<file path="config.mk">
export PLATFORM = ihp-sg13g2
export DESIGN_NAME = flash_ctrl
export DESIGN_NICKNAME = d
export VERILOG_FILES = /design/src/rtl/flash_ctrl.sv
export SDC_FILE = /design/constraint.sdc
export NUM_CORES = 1
export LEC_CHECK = 0
export ABC_AREA = 1
export BUFFER_PORTS_ARGS = -buffer_cell sg13g2_buf_2
export CAP_MARGIN = 40
export CORE_UTILIZATION = 50
export CTS_CLUSTER_SIZE = 7
export DETAILED_ROUTE_END_ITERATION = 16
export HOLD_SLACK_MARGIN = 0.02
export PLACE_DENSITY = 0.83
export SKIP_LAST_GASP = 1
export SYNTH_ARGS = -nofsm -noshare
export SYNTH_HDL_FRONTEND = slang
export SYNTH_SLANG_ARGS = --single-unit
</file>
<file path="constraint.sdc">
create_clock -name clk -period 2.3 [get_ports clk]
set_input_delay 0.345 -clock clk [delete_from_list [all_inputs] [get_ports clk]]
set_output_delay 0.345 -clock clk [all_outputs]
set_load 0.03 [all_outputs]
</file>
<file path="src/rtl/flash_ctrl.sv">
// NAND flash bus controller: executes one bus mode per instruction with fixed
// 2-clock strobe cycles, handshaking bytes with show-ahead core FIFOs.
module flash_ctrl (
    input  logic        clk,
    input  logic        rst,
    input  logic [7:0]  core_data_out,
    output logic [7:0]  core_data_in,
    input  logic [31:0] instruction,
    input  logic        c_data_in_rdy,
    input  logic        c_data_out_rdy,
    input  logic        iq_empty,
    output logic        ack_mode_read,
    output logic        req_core_data,
    output logic        output_dval,
    output logic        data_oe,
    output logic        oCE_N,
    output logic        oCLE,
    output logic        oALE,
    output logic        oWE_N,
    output logic        oRE_N,
    output logic        oWP_N,
    input  logic        iRB_N,
    output logic [7:0]  flash_data,
    input  logic [7:0]  flash_q
);

    localparam logic [3:0] MODE_STANDBY  = 4'd0;
    localparam logic [3:0] MODE_CMD      = 4'd2;
    localparam logic [3:0] MODE_ADDR     = 4'd3;
    localparam logic [3:0] MODE_DIN      = 4'd4;
    localparam logic [3:0] MODE_DOUT     = 4'd5;
    localparam logic [3:0] MODE_DOUT_END = 4'd6;
    localparam logic [3:0] MODE_WP       = 4'd7;

    typedef enum logic [1:0] {
        S_RESET_STBY,
        S_WAIT,
        S_PH1,
        S_PH2
    } state_t;

    state_t      r_state;
    state_t      w_state_next;
    logic [3:0]  r_rep;
    logic [3:0]  w_rep_next;

    logic        r_ce_n, r_cle, r_ale, r_we_n, r_re_n, r_wp_n, r_data_oe;
    logic        r_ack, r_req, r_dval;
    logic [7:0]  r_flash_data, r_core_data_in;

    logic        w_ce_n_next, w_cle_next, w_ale_next, w_we_n_next, w_re_n_next;
    logic        w_wp_n_next, w_data_oe_next, w_ack_next, w_req_next, w_dval_next;
    logic [7:0]  w_flash_data_next, w_core_data_in_next;

    logic [3:0]  w_mode;
    logic        w_is_wr, w_is_rd, w_start_ok, w_launch;
    logic        w_unused_instr;

    assign w_mode         = instruction[3:0];
    assign w_unused_instr = ^instruction[31:8];
    assign w_is_wr        = (w_mode == MODE_CMD) || (w_mode == MODE_ADDR) || (w_mode == MODE_DIN);
    assign w_is_rd        = (w_mode == MODE_DOUT) || (w_mode == MODE_DOUT_END);

    // Gate evaluated before every PH1, including each repetition of one instruction.
    assign w_start_ok = !iq_empty
                     && (!w_is_wr || c_data_in_rdy)
                     && (!w_is_rd || (c_data_out_rdy && iRB_N))
                     && (!((w_mode == MODE_ADDR) || (w_mode == MODE_DIN)) || iRB_N);

    always_comb begin
        w_state_next        = r_state;
        w_rep_next          = r_rep;
        w_ce_n_next         = 1'b0;
        w_cle_next          = 1'b0;
        w_ale_next          = 1'b0;
        w_we_n_next         = 1'b1;
        w_re_n_next         = 1'b1;
        w_wp_n_next         = 1'b1;
        w_data_oe_next      = 1'b0;
        w_flash_data_next   = r_flash_data;
        w_core_data_in_next = r_core_data_in;
        w_ack_next          = 1'b0;
        w_req_next          = 1'b0;
        w_dval_next         = 1'b0;
        w_launch            = 1'b0;

        case (r_state)
            S_RESET_STBY: w_state_next = S_WAIT;
            S_WAIT:       w_launch = w_start_ok;
            S_PH1: begin
                w_state_next   = S_PH2;
                w_ce_n_next    = (w_mode == MODE_STANDBY) || (w_mode == MODE_DOUT_END);
                w_cle_next     = (w_mode == MODE_CMD);
                w_ale_next     = (w_mode == MODE_ADDR);
                w_wp_n_next    = (w_mode != MODE_WP);
                w_data_oe_next = w_is_wr;
                w_ack_next     = (r_rep == instruction[7:4]);
                w_req_next     = w_is_wr;
                w_dval_next    = w_is_rd;
                if (w_is_rd) begin
                    w_core_data_in_next = flash_q;
                end
            end
            S_PH2: begin
                // r_ack marks the final repetition that just completed.
                w_rep_next = r_ack ? 4'd0 : r_rep + 4'd1;
                w_launch   = w_start_ok;
            end
            default: w_state_next = S_RESET_STBY;
        endcase

        if (w_launch) begin
            w_state_next   = S_PH1;
            w_ce_n_next    = (w_mode == MODE_STANDBY);
            w_cle_next     = (w_mode == MODE_CMD);
            w_ale_next     = (w_mode == MODE_ADDR);
            w_we_n_next    = !w_is_wr;
            w_re_n_next    = !w_is_rd;
            w_wp_n_next    = (w_mode != MODE_WP);
            w_data_oe_next = w_is_wr;
            if (w_is_wr) begin
                w_flash_data_next = core_data_out;
            end
        end else if ((r_state == S_WAIT) || (r_state == S_PH2)) begin
            w_state_next = S_WAIT;
        end
    end

    always_ff @(posedge clk or negedge rst) begin
        if (!rst) begin
            r_state        <= S_RESET_STBY;
            r_rep          <= 4'd0;
            r_ce_n         <= 1'b1;
            r_cle          <= 1'b0;
            r_ale          <= 1'b0;
            r_we_n         <= 1'b1;
            r_re_n         <= 1'b1;
            r_wp_n         <= 1'b1;
            r_data_oe      <= 1'b0;
            r_flash_data   <= 8'd0;
            r_core_data_in <= 8'd0;
            r_ack          <= 1'b0;
            r_req          <= 1'b0;
            r_dval         <= 1'b0;
        end else begin
            r_state        <= w_state_next;
            r_rep          <= w_rep_next;
            r_ce_n         <= w_ce_n_next;
            r_cle          <= w_cle_next;
            r_ale          <= w_ale_next;
            r_we_n         <= w_we_n_next;
            r_re_n         <= w_re_n_next;
            r_wp_n         <= w_wp_n_next;
            r_data_oe      <= w_data_oe_next;
            r_flash_data   <= w_flash_data_next;
            r_core_data_in <= w_core_data_in_next;
            r_ack          <= w_ack_next;
            r_req          <= w_req_next;
            r_dval         <= w_dval_next;
        end
    end

    assign oCE_N         = r_ce_n;
    assign oCLE          = r_cle;
    assign oALE          = r_ale;
    assign oWE_N         = r_we_n;
    assign oRE_N         = r_re_n;
    assign oWP_N         = r_wp_n;
    assign data_oe       = r_data_oe;
    assign flash_data    = r_flash_data;
    assign core_data_in  = r_core_data_in;
    assign ack_mode_read = r_ack;
    assign req_core_data = r_req;
    assign output_dval   = r_dval;

endmodule

</file>
# After elaboration in Yosys (flattened, before gate mapping)
# Index checks and enable logic that the tools add are counted.
[word_totals]
reg_bits = 32
inputBits = 54
out_inout_bits = 26
word_cells = 67
[op_classes]
addsub = 1
eq_ne = 10
mux = 19
n_reduce_logical = 23
[op_table]
columns = ["op", "count"]
rows = [
  ["$mux W1", 15],
  ["$eq A4 B3 Y1 const B", 3],
  ["$logic_or A1 B1 Y1", 9],
  ["$eq A4 B2 Y1 const B", 2],
  ["$add A4 B1 Y4 const B", 1],
  ["$eq A2 B2 Y1 const B", 2],
  ["$eq A4 B4 Y1", 1],
  ["$logic_and A1 B1 Y1", 4],
  ["$logic_not A1 Y1", 4],
  ["$logic_not A4 Y1", 1],
  ["$mux W2", 2],
  ["$mux W4", 1],
  ["$ne A4 B3 Y1 const B", 1],
  ["$pmux W2 S2", 1],
  ["$reduce_and A2 Y1", 2],
  ["$reduce_bool A4 Y1", 1],
  ["$eq A2 B1 Y1 const B", 1],
  ["$logic_not A2 Y1", 1],
  ["$reduce_or A2 Y1", 1],
]

# Depth between registers and ports, before layout
# Gate-level depths: netlist of run 1.
[logic_depth]
ltp_word = 10
depth_mapped = 10
depth_no_buf = 10

# Least setup slack after synthesis of run 1
# No wires, ideal clock.
[synth_path]
path_type = "input to register"
from = "input port instruction[3]"
to = "register r_core_data_in[0] (netlist: core_data_in[0])"
setup_ns = 0.122
t_arrival_ns = 0.904
required_ns = 2.178
setup_slack_ns = 1.274
stages = 7
path_buffers = 1
cell_sequence = "inv_1 > nand2_1 > nor2_1 > nand2_1 > nor2_1 > buf_4 > mux2_1"
[synth_via]
elab_chain_len = 3
word_cells_on_any_way = 4
cone_classes = "eq/ne: 2; reduce/logical: 2"
[synth_lines]
columns = ["item", "line_no", "source"]
rows = [
  ["from (decl)", "8", "input logic [31:0] instruction,"],
  ["$eq A4 B3 Y1", "62", "assign w_is_rd = (w_mode == MODE_DOUT) || (w_mode == MODE_DOUT_END);"],
  ["$logic_or A1 B1 Y1 (*)", "62", ""],
  ["$reduce_and A2 Y1 (no source line) (*)", "--", ""],
  ["to (signal assigned)", "156", "r_core_data_in <= w_core_data_in_next;"],
  ["to (decl)", "49", "logic [7:0] r_flash_data, r_core_data_in;"],
]
# Mark *: on every way between the ends. The rest lies on a longest branch, timed or not.
# A chain may end at the register's enable or synchronous reset.

# Final worst setup path of run 1
[layout_path]
from = "input port instruction[3]"
to = "register r_core_data_in[7] (netlist: core_data_in[7])"
# Same word-level chain as after synthesis.

==> summary.md, run 1 <==
| Metric | Value |
|---|---|
| Status | `complete, no violations` |
| Fin crit share | `49.74%` |
| Most frequent cell after synthesis | `dfrbpq_1` |
| Mapped Area | `2633 sq um` |
| R2R depth | `5` |
| Crit path launch | `instruction[3]` |
| Max-fanout violation count | `0` |
| IO Pins | `80` |
| Clock Sinks | `32` |
| Starting Density | `53.74%` |
| Largest net degree at the start of global routing | `9` |
| Avg Cell Area, Syn | `17.55 sq um` |
| Endpoint with the worst hold slack | `flash_data[7]$_DFFE_PN0P_` |
| FF-to-FF setup slack | `1.30 ns` |
| RSZ-0062 raised after global routing | `false` |
| Critical path type | `in2reg` |
| Synth-to-layout area growth | `24.12%` |
| Well Taps | `0` |
| Ys Warns | `1` |
| Worst-Skew Late Latency | `0.21 ns` |
| Detailed-route wire length per cell | `22.55 microns` |
| Metal2 Use GR | `18.23%` |
| Hold WC Path Type | `reg2reg` |
| Pleak | `120.9 nW` |
| Fillers | `242` |
| Setup TNS Final | `0 ns` |
| Peak Freq | `874.1 MHz` |
| Overall Power | `1.528 mW` |
| Detail Route Antenna Nets | `0` |
| Required @ worst endpoint | `2.39 ns` |
| Final setup violation count | `0` |
| Syn nets | `204` |
| Top_reg_cell synth | `dfrbpq_1` |
| Syn Inst Count | `150` |
| Tmin final | `1.144 ns` |
| Maximum vdd drop | `4054 uV` |
| Worst-path clk slew | `0.04 ns` |
| First-pass GRT wire length | `7.603 mm` |
| DR vias | `1152` |
| Layout cell share with drive strength beyond 1 | `36.99%` |
| Initial antenna violation count | `0` |
| # rows | `18` |
| Setup WS post-layout | `1.156 ns` |
| DR WL Metal3 | `1.802 mm` |
| Arrival @ worst endpoint | `1.23 ns` |
| Antenna diode count | `0` |
| R2R Path Start | `r_state[0]$_DFF_PN0_` |
| PostCTS Resize Cnt | `0` |
| GPL Wtd Cong | `0.5100` |
| Main area contributors after synthesis | `dfrbpq_1 (60%), nand2_1 (8.0%), mux2_1 (5.5%)` |
| Global routing's busiest layer | `Metal2` |
| Die height | `107.6 microns` |
| Startpoint types | `input pin` |
| Post-CTS Setup Inserts | `0` |
| Share of the yosys chip area belonging to registers | `59.55%` |
| Final WL | `4.938 mm` |
| Hold WS | `0.2869 ns` |
| Worst Hold Launch | `flash_data[7]$_DFFE_PN0P_` |
| Grt total ovfl | `0` |
| Post-synth top area cell | `dfrbpq_1` |
| Inserted Clock Buffers | `9` |
| H-tree levels | `3` |
| Metal4 WL | `266 microns` |
| Clk buf depth | `2` |
| TritonCTS clock tree | `built` |
| Cell variety after synth | `21` |
| Post-synthesis register bit count | `32` |
| Max Slew Vio Count | `0` |
| Skew final | `0.002564 ns` |
| Pre-antenna DRT Iters | `4` |
| Hpwl dp | `4.030 mm` |
| Drt drc | `0` |
| MaxCap Viol Count | `0` |
| Pre-CTS WS | `0.9203 ns` |
| Fin nets | `275` |
| Hold path depth | `2` |
| CP endpoint kind | `register` |
| Final hold vios | `0` |
| Worst-Margin Slew | `0.2213 ns` |
| Core ar. | `4899 sq um` |
| Grt Metal3 use | `7.820%` |
| Vias per cell | `5.260` |
| Area share of the largest cell type after synthesis | `59.55%` |
| Rel. slew slack | `91.17%` |
| Post-synth top cells | `dfrbpq_1 (32), nand2_1 (29), inv_1 (19), nor2_1 (13), nand3_1 (10)` |
| Reg2reg end | `core_data_in[7]$_DFFE_PN0P_` |
| Number of global-route vias before repair | `1209` |
| Root Buffer | `buf_4` |
| CTS Hold Buffers Added | `0` |
| DRT iter0 DRCs | `45` |
| Chip width | `107.6 microns` |
| Grt Metal4 use | `0.8092%` |
| Full die area | `11570 sq um` |
| Pwr dens | `467.5 nW/um^2` |
| CP Max Fanout | `8` |
| Buffers on Ports | `55` |
| Metal2 WL | `2.869 mm` |
| Gr usage total | `6.359%` |
==> registers in the layout, summed over array words and instances, names as in the netlist <==
| register | cells |
|---|---|
| ack_mode_read | 1 |
| core_data_in | 8 |
| data_oe | 1 |
| flash_data | 8 |
| oALE | 1 |
| oCE_N | 1 |
| oCLE | 1 |
| oRE_N | 1 |
| oWE_N | 1 |
| oWP_N | 1 |
| output_dval | 1 |
| r_rep | 4 |
| r_state | 2 |
| req_core_data | 1 |
==> critical path, cell delays in order <==
cell and delay, ns:
buf_2 0.07, inv_1 0.04, nand2_1 0.05, nor2_1 0.09, nand2_1 0.11, nor2_1 0.10
buf_1 0.22, mux2_1 0.21
==> kinds of logic (layout without fill, tap and decap cells) <==
group	Yosys count	count (layout)	share of synthesized area (%)
and+or+nand+nor	72	72	23.02
DFF	32	32	59.55
buffers and inverters	25	94	6.754
AOI/OAI and AO/OA	11	11	4.065
muxes	8	8	5.514
xor gates and xnor gates	2	2	1.103
==> where the power goes <==
part	internal [mW]	switching [mW]	total, mW
combinational	0.121	0.185	0.306
clock	0.143	0.117	0.260
sequential	0.915	0.0473	0.962
==> stage by stage <==
stage / std cells / area (sq um) / util, %
2_1_floorplan: 150 / 2633 / -
3_3_place_gp: 210 / 3137 / 64.04
3_5_place_dp: 210 / 3137 / 64.04
4_1_cts: 219 / 3268 / 66.70
5_1_grt: 219 / 3268 / 66.70
6_report: 219 / 3268 / 66.70
==> per-layer routing <==
metal,share of wire (%),up-vias
Metal2,58,482
Metal3,36,37
Metal5,0,-
Metal4,5.4,0
Metal1,-,633
==> worst max-delay path by stage <==
| stage | endpoint | depth (start not counted) | slack, ns |
|---|---|---|---|
| floorplan | core_data_in[0]$_DFFE_PN0P_ | 7 | 1.27 |
| finish | core_data_in[7]$_DFFE_PN0P_ | 8 | 1.16 |
| global placement | core_data_in[0]$_DFFE_PN0P_ | 8 | 0.98 |
| CTS | core_data_in[7]$_DFFE_PN0P_ | 8 | 1.14 |
| global route | core_data_in[3]$_DFFE_PN0P_ | 8 | 1.06 |
| detailed placement | core_data_in[7]$_DFFE_PN0P_ | 8 | 0.92 |
==> layout by cell type, fill, tap and decap left out <==
master / Yosys / final
buf_4: 2 / 9
nand2_2: 8 / 8
buf_2: 0 / 55
nand2_1: 29 / 29
nand3_1: 10 / 10
nor2_1: 13 / 13
nand3b_1: 1 / 1
a21oi_2: 1 / 1
nor4_1: 1 / 1
dfrbpq_1: 32 / 32
mux2_1: 8 / 8
nor3_1: 1 / 1
nor2b_1: 1 / 1
nand2b_1: 3 / 3
o21ai_1: 3 / 3
inv_1: 19 / 19
a21oi_1: 6 / 6
buf_1: 0 / 8
a22oi_1: 1 / 1
inv_2: 3 / 3
xor2_1: 2 / 2
nor2_2: 5 / 5
==> final cells by class <==
| cell class | count | area (sq um) | share of cell area, % |
|---|---|---|---|
| clock buffer | 9 | 130.6 | 3.998 |
| multi-input combinational | 93 | 887.2 | 27.15 |
| timing repair buffer | 63 | 557.0 | 17.05 |
| inverter | 22 | 125.2 | 3.831 |
| sequential | 32 | 1568 | 47.97 |
Note: power is estimated with default switching activity, not from simulation.
==> run 2, diff against run 1 <==
CORE_UTILIZATION = 42   (was 50)
PLACE_DENSITY = 0.74   (was 0.83)
clock period = 1.05 ns   (was 2.3 ns; I/O delays follow)
==> run 2 against run 1 <==
Net effect:
- core utilization is 10 points lower
- worst setup slack got worse by 1.0 ns
- clock skew increased by 0.0016 ns
- die area up 13%
- register-to-register slack worse by 1.2 ns
- final cell count grew 3.7%
- sequential power up 120%
- wire length is 2.2% lower
- largest power group unchanged
- highest routed layer unchanged
==> summary.md, run 2 (synthesis results as in run 1) <==
| Metric | Value |
|---|---|
| Overall Power | `3.352 mW` |
| Vias per cell | `5.075` |
| Pre-CTS WS | `-0.02831 ns` |
| Number of global-route vias before repair | `1207` |
| Fin crit share | `87.17%` |
| Skew final | `0.004173 ns` |
| Die height | `114.2 microns` |
| Detail Route Antenna Nets | `0` |
| Worst-Skew Late Latency | `0.22 ns` |
| Peak Freq | `1093 MHz` |
| Non-Filler Instances | `227` |
| Pwr dens | `995.3 nW/um^2` |
| Grt total ovfl | `0` |
| Starting Density | `44.24%` |
| DR WL Metal3 | `1.834 mm` |
| Post-CTS Setup Inserts | `0` |
| CP Max Fanout | `8` |
| Final setup violation count | `0` |
| H-tree levels | `3` |
| Hold WC Path Type | `in2reg` |
| GPL Wtd Cong | `0.5062` |
| Pleak | `179.8 nW` |
| Worst-Margin Slew | `0.2039 ns` |
| Fin nets | `283` |
| Required @ worst endpoint | `1.14 ns` |
| Max-fanout violation count | `0` |
| Placed cell areas | `3237 sq um` |
| Rel. slew slack | `91.87%` |
| CTS Hold Buffers Added | `0` |
| Critical path type | `reg2reg` |
| Top layer in use | `Metal4` |
| Hpwl dp | `4.001 mm` |
| Comb pwr share | `20.2%` |
| Clock Sinks | `32` |
| Most frequent cells in the layout | `buf_2 (56), dfrbpq_1 (32), nand2_1 (29)` |
| Final instance area | `3368 sq um` |
| Net Switching | `0.7583 mW` |
| Metal4 WL | `93 microns` |
| MaxCap Viol Count | `0` |
| Buffers on Ports | `55` |
| Gr usage total | `5.333%` |
| Status | `complete, no violations` |
| Max Slew Vio Count | `0` |
| Final hold vios | `0` |
| CP endpoint kind | `register` |
| Initial antenna violation count | `0` |
| Core ar. | `5951 sq um` |
| # rows | `20` |
| Maximum vdd drop | `5048 uV` |
| Worst-path clk slew | `0.04 ns` |
| Layout cell share with drive strength beyond 1 | `37.44%` |
| Largest net degree at the start of global routing | `9` |
| Root Buffer | `buf_4` |
| Well Taps | `0` |
| Area used by multi-input combinational logic | `887.2 sq um` |
| Full die area | `13030 sq um` |
| PostCTS Resize Cnt | `0` |
| Clock power frac | `16.9%` |
| Internal | `2.593 mW` |
| Pre-antenna DRT Iters | `4` |
| Detailed-route wire length per cell | `21.28 microns` |
| Post-placement cell count | `218` |
| Clk buf depth | `2` |
| Setup WS post-layout | `0.1347 ns` |
| Chip width | `114.2 microns` |
| Sequential group share of total power | `62.9%` |
| Fillers | `336` |
| Hold WS | `0.1103 ns` |
| Startpoint types | `register` |
| Drt drc | `0` |
| Inserted Clock Buffers | `9` |
| DRT iter0 DRCs | `41` |
| Antenna diode count | `0` |
| DR vias | `1152` |
| IO Pins | `80` |
| RSZ-0062 raised after global routing | `false` |
| Metal2 WL | `2.901 mm` |
| Setup TNS Final | `0 ns` |
| Storage element area | `1568 sq um` |
| Core Util, Final | `56.59%` |
| TritonCTS clock tree | `built` |
| First-pass GRT wire length | `7.380 mm` |
| Synth-to-layout area growth | `27.91%` |
| Commonest non-fill, non-tap cell in the layout | `buf_2` |
| Arrival @ worst endpoint | `1.01 ns` |
| Final WL | `4.830 mm` |
| Switching Share | `22.62%` |
| Tmin final | `0.9153 ns` |
[run 2: worst paths after layout]
| path | startpoint | to | slack (ns) | cells after the start |
|---|---|---|---|---|
| setup / recovery | r_state[0]$_DFF_PN0_ | flash_data[3]$_DFFE_PN0P_ | 0.13 | 8 |
| hold / removal | core_data_out[1] | flash_data[1]$_DFFE_PN0P_ | 0.11 | 3 |
| setup reg to reg | r_state[0]$_DFF_PN0_ | flash_data[3]$_DFFE_PN0P_ | 0.13 | 8 |
| hold reg to reg | flash_data[0]$_DFFE_PN0P_ | flash_data[0]$_DFFE_PN0P_ | 0.29 | 2 |
| max in group asynchronous | rst | core_data_in[4]$_DFFE_PN0P_ | 0.60 | 2 |
| min in group asynchronous | rst | core_data_in[1]$_DFFE_PN0P_ | 0.17 | 1 |
[run 2: layout make-up]
class / instances / area share [%]
clock buffers: 9 / 3.879
inverters: 22 / 3.718
multi-input cells: 93 / 26.35
flip-flops and latches: 32 / 46.55
repair buffers: 71 / 19.50
[run 2: worst max-delay path, stage by stage (launching register included)]
cell and delay [ns]:
dfrbpq_1 0.18, inv_1 0.04, nor2_1 0.08, inv_1 0.05, a21oi_2 0.05, nand3_1 0.15
buf_8 0.13, nand2_1 0.04, nand2_1 0.05
[run 2: routing by layer]
metal	vias to the layer above	GRT usage, %
Metal5	-	0
Metal4	0	0
Metal3	12	7.086
Metal2	493	15.25
Metal1	647	-
[run 2: power groups by stage]
| stage | clock (mW) | sequential [mW] | combinational, mW |
|---|---|---|---|
| finish | 0.567 | 2.11 | 0.678 |
| global route | 0.629 | 2.12 | 0.736 |
| CTS | 0.585 | 2.11 | 0.688 |
| detailed placement | 0 | 2.13 | 0.685 |
| global placement | 0 | 2.12 | 0.668 |
| floorplan | 0 | 2.28 | 0.243 |
